## src/rtl/req_encoder_4to2_pkg.sv

```systemverilog
`default_nettype none
// ============================================================================
// Module   : req_encoder_4to2_pkg
// Purpose  : Shared types, constants and helpers for the sequential 4-to-2
//            request encoder and its priority-encoder building block.
// Revision : 1.0  initial release
// ============================================================================
package req_encoder_4to2_pkg;

  // Width of the request word and of the encoded index
  localparam int unsigned c_N_IN  = 4;
  localparam int unsigned c_IDX_W = 2;

  // Two-state controller: waiting for a word, or streaming its indices out
  typedef enum logic [0:0] {
    IDLE = 1'b0,
    EMIT = 1'b1
  } state_t;

  // Number of set bits in a request word; a count of one marks the last index
  function automatic logic [2:0] onehot_count(input logic [c_N_IN-1:0] v);
    logic [2:0] cnt;
    cnt = 3'd0;
    for (int i = 0; i < int'(c_N_IN); i++) begin
      cnt = cnt + {2'b00, v[i]};
    end
    return cnt;
  endfunction

endpackage : req_encoder_4to2_pkg
`default_nettype wire

```

## src/rtl/req_encoder_4to2_prio_enc4.sv

```systemverilog
`default_nettype none
// ============================================================================
// Module   : prio_enc4
// Purpose  : Bare combinational 4-input priority encoder. dir=1 selects the
//            lowest set bit, dir=0 the highest. any flags a non-zero input;
//            idx is 0 when no bit is set.
// Revision : 1.0  initial release
// ============================================================================
module prio_enc4
  import req_encoder_4to2_pkg::*;
(
  input  logic [c_N_IN-1:0]  d,
  input  logic               dir,
  output logic [c_IDX_W-1:0] idx,
  output logic               any
);

  // Scan so that the winning bit is the last one assigned in the loop
  always_comb begin
    idx = '0;
    any = |d;
    if (dir) begin
      for (int i = int'(c_N_IN) - 1; i >= 0; i--) begin
        if (d[i]) idx = c_IDX_W'(i);
      end
    end else begin
      for (int i = 0; i < int'(c_N_IN); i++) begin
        if (d[i]) idx = c_IDX_W'(i);
      end
    end
  end

endmodule : prio_enc4
`default_nettype wire

```

## src/rtl/req_encoder_4to2.sv

```systemverilog
`default_nettype none
// ============================================================================
// Module   : req_encoder_4to2
// Purpose  : Sequential 4-to-2 encoder. Accepts a request word over a
//            valid/ready handshake and emits the index of every set bit,
//            one per output handshake, in priority order, marking the final
//            index with b_last. An all-zero word produces a zero_err pulse.
// Revision : 1.0  initial release
// ============================================================================
module req_encoder_4to2
  import req_encoder_4to2_pkg::*;
#(
  parameter bit          LOW_FIRST = 1'b1,
  parameter int unsigned N_IN      = 4
) (
  input  logic               clk,
  input  logic               rst_n,
  input  logic               d_valid,
  output logic               d_ready,
  input  logic [N_IN-1:0]    d,
  output logic               b_valid,
  input  logic               b_ready,
  output logic [c_IDX_W-1:0] b,
  output logic               b_last,
  output logic               zero_err
);

  // Only the 4-input form exists in this revision
  generate
    if (N_IN != c_N_IN) begin : g_bad_n_in
      $error("req_encoder_4to2: N_IN must be 4");
    end
  endgenerate

  state_t              r_state;
  logic [N_IN-1:0]     r_pend;
  logic                r_d_ready;
  logic                r_b_valid;
  logic                r_zero_err;

  logic [c_IDX_W-1:0]  w_idx;
  logic                w_any;
  logic                w_last;
  logic [N_IN-1:0]     w_clr_mask;

  // Selects the next index to emit from the still-pending bits
  prio_enc4 u_prio_enc4 (
    .d   (r_pend),
    .dir (LOW_FIRST),
    .idx (w_idx),
    .any (w_any)
  );

  assign w_last     = (onehot_count(r_pend) == 3'd1);
  assign w_clr_mask = {{(N_IN-1){1'b0}}, 1'b1} << w_idx;

  // Controller: accept a word in IDLE, stream its indices in EMIT
  always_ff @(posedge clk or negedge rst_n) begin
    if (!rst_n) begin
      r_state    <= IDLE;
      r_pend     <= '0;
      r_d_ready  <= 1'b0;
      r_b_valid  <= 1'b0;
      r_zero_err <= 1'b0;
    end else begin
      r_zero_err <= 1'b0;
      case (r_state)
        IDLE: begin
          r_d_ready <= 1'b1;
          if (d_valid && r_d_ready) begin
            if (d != '0) begin
              r_pend    <= d;
              r_state   <= EMIT;
              r_d_ready <= 1'b0;
              r_b_valid <= 1'b1;
            end else begin
              r_zero_err <= 1'b1;
            end
          end
        end
        EMIT: begin
          if (r_b_valid && b_ready) begin
            r_pend <= r_pend & ~w_clr_mask;
            if (w_last) begin
              r_state   <= IDLE;
              r_d_ready <= 1'b1;
              r_b_valid <= 1'b0;
            end
          end
        end
        default: begin
          r_state   <= IDLE;
          r_pend    <= '0;
          r_d_ready <= 1'b0;
          r_b_valid <= 1'b0;
        end
      endcase
    end
  end

  // Index outputs come straight from the pending register, gated by valid
  assign d_ready  = r_d_ready;
  assign b_valid  = r_b_valid;
  assign b        = (r_b_valid && w_any) ? w_idx : '0;
  assign b_last   = r_b_valid && w_last;
  assign zero_err = r_zero_err;

endmodule : req_encoder_4to2
`default_nettype wire

```

## config.mk

```make
export PLATFORM = asap7
export DESIGN_NAME = req_encoder_4to2
export DESIGN_NICKNAME = d
export VERILOG_FILES = /design/src/rtl/req_encoder_4to2_pkg.sv /design/src/rtl/req_encoder_4to2_prio_enc4.sv /design/src/rtl/req_encoder_4to2.sv
export SDC_FILE = /design/constraint.sdc
export NUM_CORES = 1
export LEC_CHECK = 0
export BUFFER_PORTS_ARGS = -buffer_cell BUFx2_ASAP7_75t_R
export CAP_MARGIN = 5
export CORE_AREA = 1 1 5.1 5.3
export CORNER = WC
export CTS_BUF_LIST = BUFx4_ASAP7_75t_R BUFx8_ASAP7_75t_R
export DETAILED_ROUTE_END_ITERATION = 10
export DIE_AREA = 0 0 6.1 6.3
export HOLD_SLACK_MARGIN = 2.0
export PLACE_DENSITY_LB_ADDON = 0.2
export SLEW_MARGIN = 25
export SYNTH_ARGS = -nofsm -noshare
export SYNTH_HDL_FRONTEND = slang
export SYNTH_HIERARCHICAL = 1
export SYNTH_MINIMUM_KEEP_SIZE = 0
export SYNTH_SLANG_ARGS = --single-unit
```

## constraint.sdc

```tcl
# times in ps, capacitances in fF
create_clock -name clk -period 630 [get_ports clk]
set_input_delay 0 -clock clk [delete_from_list [all_inputs] [get_ports clk]]
set_output_delay 0 -clock clk [all_outputs]
set_load 0.5 [all_outputs]
```

==> impl_metrics.json, run 1 <==
{
  "cp.required_ps": 630,
  "report.final.slew_viol_count": 0,
  "mappedNetlistArea_um2": 8.19,
  "worstPathBufferInverterCount": 2,
  "fp-row-count": 15,
  "slew_headroom": 0.605,
  "routed_wire_length_per_instance_um": 1.26,
  "detail_route.wirelength.m2_um": 55,
  "die_width_um": 6.10,
  "power_switching_share": 0.421,
  "antenna_violating_nets_post_route": 0,
  "grt_pass1_wl_um": 265,
  "postCtsHoldBufs": 11,
  "core_region_area_um2": 16.4,
  "m4RoutedLength_um": 12,
  "syn_avg_cell_area_um2": 0.134,
  "nNetsFinal": 107,
  "final.fill_count": 100,
  "tritoncts": "built",
  "synth.area.top_cells": "DFFASRHQNx1_ASAP7_75t_R 37%, AOI22x1_ASAP7_75t_R 8.9%, OAI21x1_ASAP7_75t_R 5.7%",
  "timing.critical_path.cells": "INVx1 -> OA21x2 -> OA211x2 -> AND3x1 -> BUFx2",
  "run_status": "finished, final reports clean",
  "clk_sink_count": 8,
  "postSynth.asyncResetShare": 1.00,
  "hold_path_class": "in2reg",
  "setup_repair_after_global_routing_missed_its_margin": "false",
  "classification_of_the_worst_setup_path": "reg2out",
  "ys.flop_type": "DFFASRHQNx1_ASAP7_75t_R",
  "clock_skew_after_layout_ps": 1.59,
  "drt_first_iter_violations": 9,
  "setup_crit_start_kind": "flip-flop",
  "clk_latency_ps": 66,
  "area_delta_synth_final_pct": 38.1,
  "io_buffer_count": 13,
  "worst_case_register_to_register_setup_slack_ps": 258,
  "htreeDepth": 1,
  "total_setup_buffers_inserted_after_cts": 0,
  "drv.max_cap_violation_count": 0,
  "dp_hpwl_um": 122,
  "synthesis.instances": 61,
  "crit-reg2reg-launch": "r_pend[2]",
  "grt_start_max_net_pins": 10,
  "reg2reg_depth": 7,
  "pwr-share-seq": 0.315,
  "pin_count": 14,
  "timing.critical_path.max_delay_family": "flip-flops",
  "finalHoldWorstSlack_ps": 2.44,
  "gr-total-overflow": 0,
  "max_clock_freq_mhz": 2600,
  "root_driver": "BUFx4_ASAP7_75t_R",
  "ys_warn_count": 33,
  "via_count": 675,
  "multiInputGateArea_um2": 4.17,
  "power.ir.vdd_worst_uv": 2010,
  "floorplan.die_area_um2": 38.4,
  "drcViolationCount": 0,
  "wl_m3_um": 82,
  "critPathMaxFanout": 5,
  "drtPass1Iterations": 3,
  "worstHoldPathCells": 4,
  "n_antenna_cell": 0,
  "post-route-period-util": 0.611,
  "proportion_of_synthesized_chip_area_in_sequential_cells": 0.370,
  "synth_top_cells_by_count": "8 x DFFASRHQNx1_ASAP7_75t_R, 8 x INVx1_ASAP7_75t_R, 5 x AOI22x1_ASAP7_75t_R",
  "fraction_of_final_layout_cells_with_drive_strength_greater_than_1": 0.423,
  "finalSetupViolations": 0,
  "area_occupied_by_registers_um2": 3.03,
  "inserted_clock_buffers": 3,
  "cts.repair.resized": 0,
  "worst-endpoint-arrival_ps": 385,
  "worstMarginPinSlew_ps": 126,
  "globalRouteTotalUtil": 0.0554,
  "stage_delay_of_the_slowest_cell_on_the_critical_path_ps": 121,
  "worstHoldEndpoint": "r_pend[3]",
  "floorplan.initialDensity": 0.500,
  "route.detailed.vias_per_inst": 5.31,
  "min-delay-start": "d[3]",
  "number_of_global_route_vias_before_repair": 646,
  "final_routed_wirelength_across_all_metal_layers_um": 160,
  "combinationalPowerShare": 0.566,
  "synth_top_area_cell": "DFFASRHQNx1_ASAP7_75t_R",
  "power_w": 0.0000880,
  "clock_power_share": 0.119,
  "die-height_um": 6.30,
  "clkSlewWorstSetupHoldPaths_ps": 19,
  "power-per-cell-area_nw_per_um2": 7780,
  "finalSetupTns_ps": 0,
  "post-route-min-period_ps": 385,
  "cp_slowest_cell": "DFFASRHQNx1_ASAP7_75t_R",
  "internal-power_w": 0.0000509,
  "max-clock-path-buffers": 2,
  "finalHoldViolations": 0,
  "r2r_end": "r_pend[1]",
  "switching_power_w": 0.0000370,
  "routabilityCongestion": 0.495,
  "leakage_nw": 102,
  "timing.critical_path.to_type": "output pin",
  "yosys_register_bits": 8,
  "synth.distinct_cells": 21,
  "synth_top_area_share": 0.370
}
==> metal layers <==
layer	up-vias	part of all wire	global-route usage
M5	0	0.063	0.0316
M6	0	0	0
M4	13	0.075	0.0229
M7	-	0	0
M2	356	0.34	0.110
M3	34	0.51	0.107
M1	272	-	-
==> power by group through the flow <==
stage	logic (W)	clock network [W]	registers [W]
global placement	0.0000485	0	0.0000277
detailed placement	0.0000492	0	0.0000278
finish	0.0000498	0.0000105	0.0000277
CTS	0.0000501	0.0000103	0.0000276
floorplan	0.0000435	0	0.0000267
global route	0.0000527	0.0000107	0.0000281
==> flip-flops by register name, summed over array words and instances (netlist names) <==
signal,cells
b_valid,1
zero_err,1
r_pend,4
d_ready,1
r_state,1
==> worst max path at each step <==
stage / startpoint / endpoint / slack (ps) / cells past startpoint
6_report: r_pend[3] / b[0] / 245 / 5
5_1_grt: r_pend[3] / b[0] / 233 / 5
4_1_cts: r_pend[3] / b[0] / 244 / 5
3_5_place_dp: r_pend[2] / r_pend[1] / 256 / 7
3_3_place_gp: r_pend[2] / r_pend[1] / 262 / 7
2_1_floorplan: r_pend[2] / r_pend[3] / 259 / 8
==> logic make-up after synthesis <==
group | after synthesis | share of synthesized area
and+or+nand+nor | 19 | 0.214
AOI/OAI and AO/OA | 17 | 0.274
buffers and inverters | 15 | 0.116
DFF | 8 | 0.370
xor gates and xnor gates | 1 | 0.0214
other | 1 | 0.00534
==> layout make-up <==
type,instances,share of cell area
Timing Repair Buffer,24,0.155
Sequential cell,8,0.268
Multi-Input combinational cell,37,0.369
Tie cell,12,0.0464
Tap cell,30,0.0773
Clock buffer,3,0.0271
Inverter,13,0.0580
==> tightest hold or removal path: cells and delay by family <==
kind | cells | cell delay, ps
buffers and inverters | 2 | 51
AOI/OAI and AO/OA | 2 | 37
==> layout by cell type (no fill, tap or decap) <==
master	instances
INVx1_ASAP7_75t_R	8
OA21x2_ASAP7_75t_R	3
AND2x2_ASAP7_75t_R	3
OR4x2_ASAP7_75t_R	1
INVx2_ASAP7_75t_R	4
OAI21x1_ASAP7_75t_R	4
AND4x1_ASAP7_75t_R	2
AND3x1_ASAP7_75t_R	4
OA211x2_ASAP7_75t_R	1
NAND2x1_ASAP7_75t_R	3
BUFx2_ASAP7_75t_R	24
OR3x1_ASAP7_75t_R	4
AO32x1_ASAP7_75t_R	1
XOR2x1_ASAP7_75t_R	1
BUFx4_ASAP7_75t_R	3
TIEHIx1_ASAP7_75t_R	12
DFFASRHQNx1_ASAP7_75t_R	8
INVx3_ASAP7_75t_R	1
OAI22x1_ASAP7_75t_R	2
AOI22x1_ASAP7_75t_R	5
OR4x1_ASAP7_75t_R	2
OA31x2_ASAP7_75t_R	1
==> through the flow <==
step	std cells	instance area (µm²)	util	worst slack, ps
floorplan	72	8.68	-	259
finish	127	11.3	0.690	245
global route	127	11.3	0.690	233
CTS	127	11.3	0.690	244
detailed placement	113	10.2	0.622	256
global placement	113	10.2	0.622	262
Power figures use the tool's default switching activity.
==> run 2, diff against run 1 <==
==> constraint.sdc (replaced) <==
# times in ps, capacitances in fF
create_clock -name clk -period 360 [get_ports clk]
set_input_delay 0 -clock clk [delete_from_list [all_inputs] [get_ports clk]]
set_output_delay 0 -clock clk [all_outputs]
set_load 0.5 [all_outputs]
==> run 2 against run 1 <==
  * Wire length up 10%
  * Count of clock-buffer cells in the layout unchanged
  * Register-to-register slack worse by 250 ps
  * Die area unchanged
  * Total power up 100%
  * Largest cell class unchanged
  * Global-route usage up 0.75 points
  * Critical endpoint is now b_last
  * Via count up 8.7%
  * Clock skew up 0.86 ps
  * Highest routed layer unchanged
  * The flow now finishes with violations (setup timing)
  * Cell count up 11%
==> impl_metrics.json, run 2 (same netlist as run 1, synthesis figures left out) <==
{
  "run_status": "finished with violations",
  "violations": "setup timing",
  "most_common_library_cell_in_the_layout_ignoring_fill_and_taps": "BUFx2_ASAP7_75t_R",
  "htreeDepth": 1,
  "clk_latency_ps": 66,
  "report.final.slew_viol_count": 0,
  "pin_count": 14,
  "fp-row-count": 15,
  "nNetsFinal": 121,
  "critPathMaxFanout": 3,
  "timing.critical_path.to_type": "output pin",
  "hold_path_class": "in2reg",
  "io_buffer_count": 13,
  "final_cell_mix": "31 x BUFx2_ASAP7_75t_R, 12 x TIEHIx1_ASAP7_75t_R, 8 x DFFASRHQNx1_ASAP7_75t_R",
  "die-height_um": 6.30,
  "finalSetupViolations": 1,
  "die_width_um": 6.10,
  "finalHoldViolations": 0,
  "detailedPlace.worstSlack_ps": 18.2,
  "finalSetupTns_ps": -2.48,
  "clkSlewWorstSetupHoldPaths_ps": 18,
  "grt_pass1_wl_um": 304,
  "drt_first_iter_violations": 2,
  "setup_repair_after_global_routing_missed_its_margin": "true",
  "post_dp_cell_area_um2": 10.8,
  "fraction_of_final_layout_cells_with_drive_strength_greater_than_1": 0.514,
  "route.detailed.vias_per_inst": 5.21,
  "routabilityCongestion": 0.509,
  "tritoncts": "built",
  "cp.required_ps": 360,
  "antenna_violating_nets_post_route": 0,
  "power-per-cell-area_nw_per_um2": 14200,
  "root_driver": "BUFx4_ASAP7_75t_R",
  "final.fill_count": 97,
  "via_count": 734,
  "timing.critical_path.mode_cell": "BUFx3_ASAP7_75t_R",
  "post-route-period-util": 1.01,
  "gr-total-overflow": 0,
  "area_delta_synth_final_pct": 53.4,
  "core_region_area_um2": 16.4,
  "final_critical_path_setup_slack_ps": -2.48,
  "final_routed_wirelength_across_all_metal_layers_um": 176,
  "final_design_area_no_fill_um2": 12.6,
  "power_w": 0.000179,
  "max-clock-path-buffers": 2,
  "grt_start_max_net_pins": 9,
  "n_antenna_cell": 0,
  "classification_of_the_worst_setup_path": "reg2out",
  "floorplan.initialDensity": 0.500,
  "leakage_nw": 124,
  "dp_hpwl_um": 129,
  "drv.max_cap_violation_count": 0,
  "globalRouteTotalUtil": 0.0629,
  "regMostFlops": "r_pend",
  "slew_headroom": 0.596,
  "inserted_clock_buffers": 3,
  "post-route-min-period_ps": 362,
  "clk_sink_count": 8,
  "max_clock_freq_mhz": 2760,
  "timing.critical_path.cells": "BUFx3 -> BUFx3 -> AND4x1 -> OR3x1 -> AND2x2 -> BUFx3",
  "routed_wire_length_per_instance_um": 1.25,
  "drcViolationCount": 0,
  "cp_slowest_cell": "DFFASRHQNx1_ASAP7_75t_R",
  "worst-endpoint-arrival_ps": 362,
  "floorplan.die_area_um2": 38.4,
  "stage_delay_of_the_slowest_cell_on_the_critical_path_ps": 95,
  "drtPass1Iterations": 2,
  "worstMarginPinSlew_ps": 129,
  "number_of_global_route_vias_before_repair": 743,
  "clock_skew_after_layout_ps": 2.45,
  "power.ir.vdd_worst_uv": 4000,
  "setup_crit_start_kind": "flip-flop",
  "max_reg_flops": 4
}
-- run 2: routing by layer --
layer / vias to the layer above / GRT usage / wire length (µm)
M1: 299 / - / -
M2: 382 / 0.119 / 54
M3: 40 / 0.138 / 98
M4: 13 / 0.0161 / 14
M5: 0 / 0.0316 / 8
M6: 0 / 0 / 0
M7: - / 0 / 0
-- run 2: stage by stage --
step,hold slack [ps],utilization,instances
2_1_floorplan,-28.2,-,72
3_3_place_gp,2.28,0.657,119
3_5_place_dp,2.11,0.657,119
4_1_cts,3.10,0.766,141
5_1_grt,6.37,0.766,141
6_report,4.22,0.766,141
-- run 2: path summary, 6_finish.rpt --
kind	endpoint	slack [ps]	cells past startpoint	from
min in group asynchronous	zero_err	22	5	rst_n
max in group asynchronous	r_pend[2]	318	5	rst_n
setup reg to reg	d_ready	11	6	r_pend[3]
hold / removal	r_pend[3]	4	4	d[3]
hold reg to reg	b_valid	90	1	b_valid
setup / recovery	b_last	-2	6	r_pend[3]
-- run 2: repair_timing --
item | CTS | global route
resized for setup | 5 | 0
setup buffers | 7 | 0
pin swaps | 3 | 4
hold buffers | 12 | 0
cloned | 0 | 0
hold endpoints to repair | 13 | 0
setup endpoints to repair | 2 | 3
-- run 2: layout make-up --
cell class,instances,area (µm²),share of cell area
Tap cell,30,0.875,0.0696
Inverter,13,0.671,0.0534
Sequential cell,8,3.03,0.241
Tie cell,12,0.525,0.0418
Multi-Input combinational cell,37,4.23,0.336
Timing Repair Buffer,38,2.93,0.233
Clock buffer,3,0.306,0.0244
-- run 2: critical path: cells and delay by family (launching register included) --
kind / cells / cell delay [ps]
DFF: 1 / 95
and+or+nand+nor: 3 / 106
buffers and inverters: 3 / 96
-- run 2: report_power, final --
part	switching [W]	leakage (nW)	total [W]	internal, W
clock network	0.00000670	4.95	0.0000183	0.0000116
registers	0.00000722	20.1	0.0000415	0.0000343
logic	0.0000578	99.2	0.000119	0.0000611
total	0.0000717	124	0.000179	0.000107
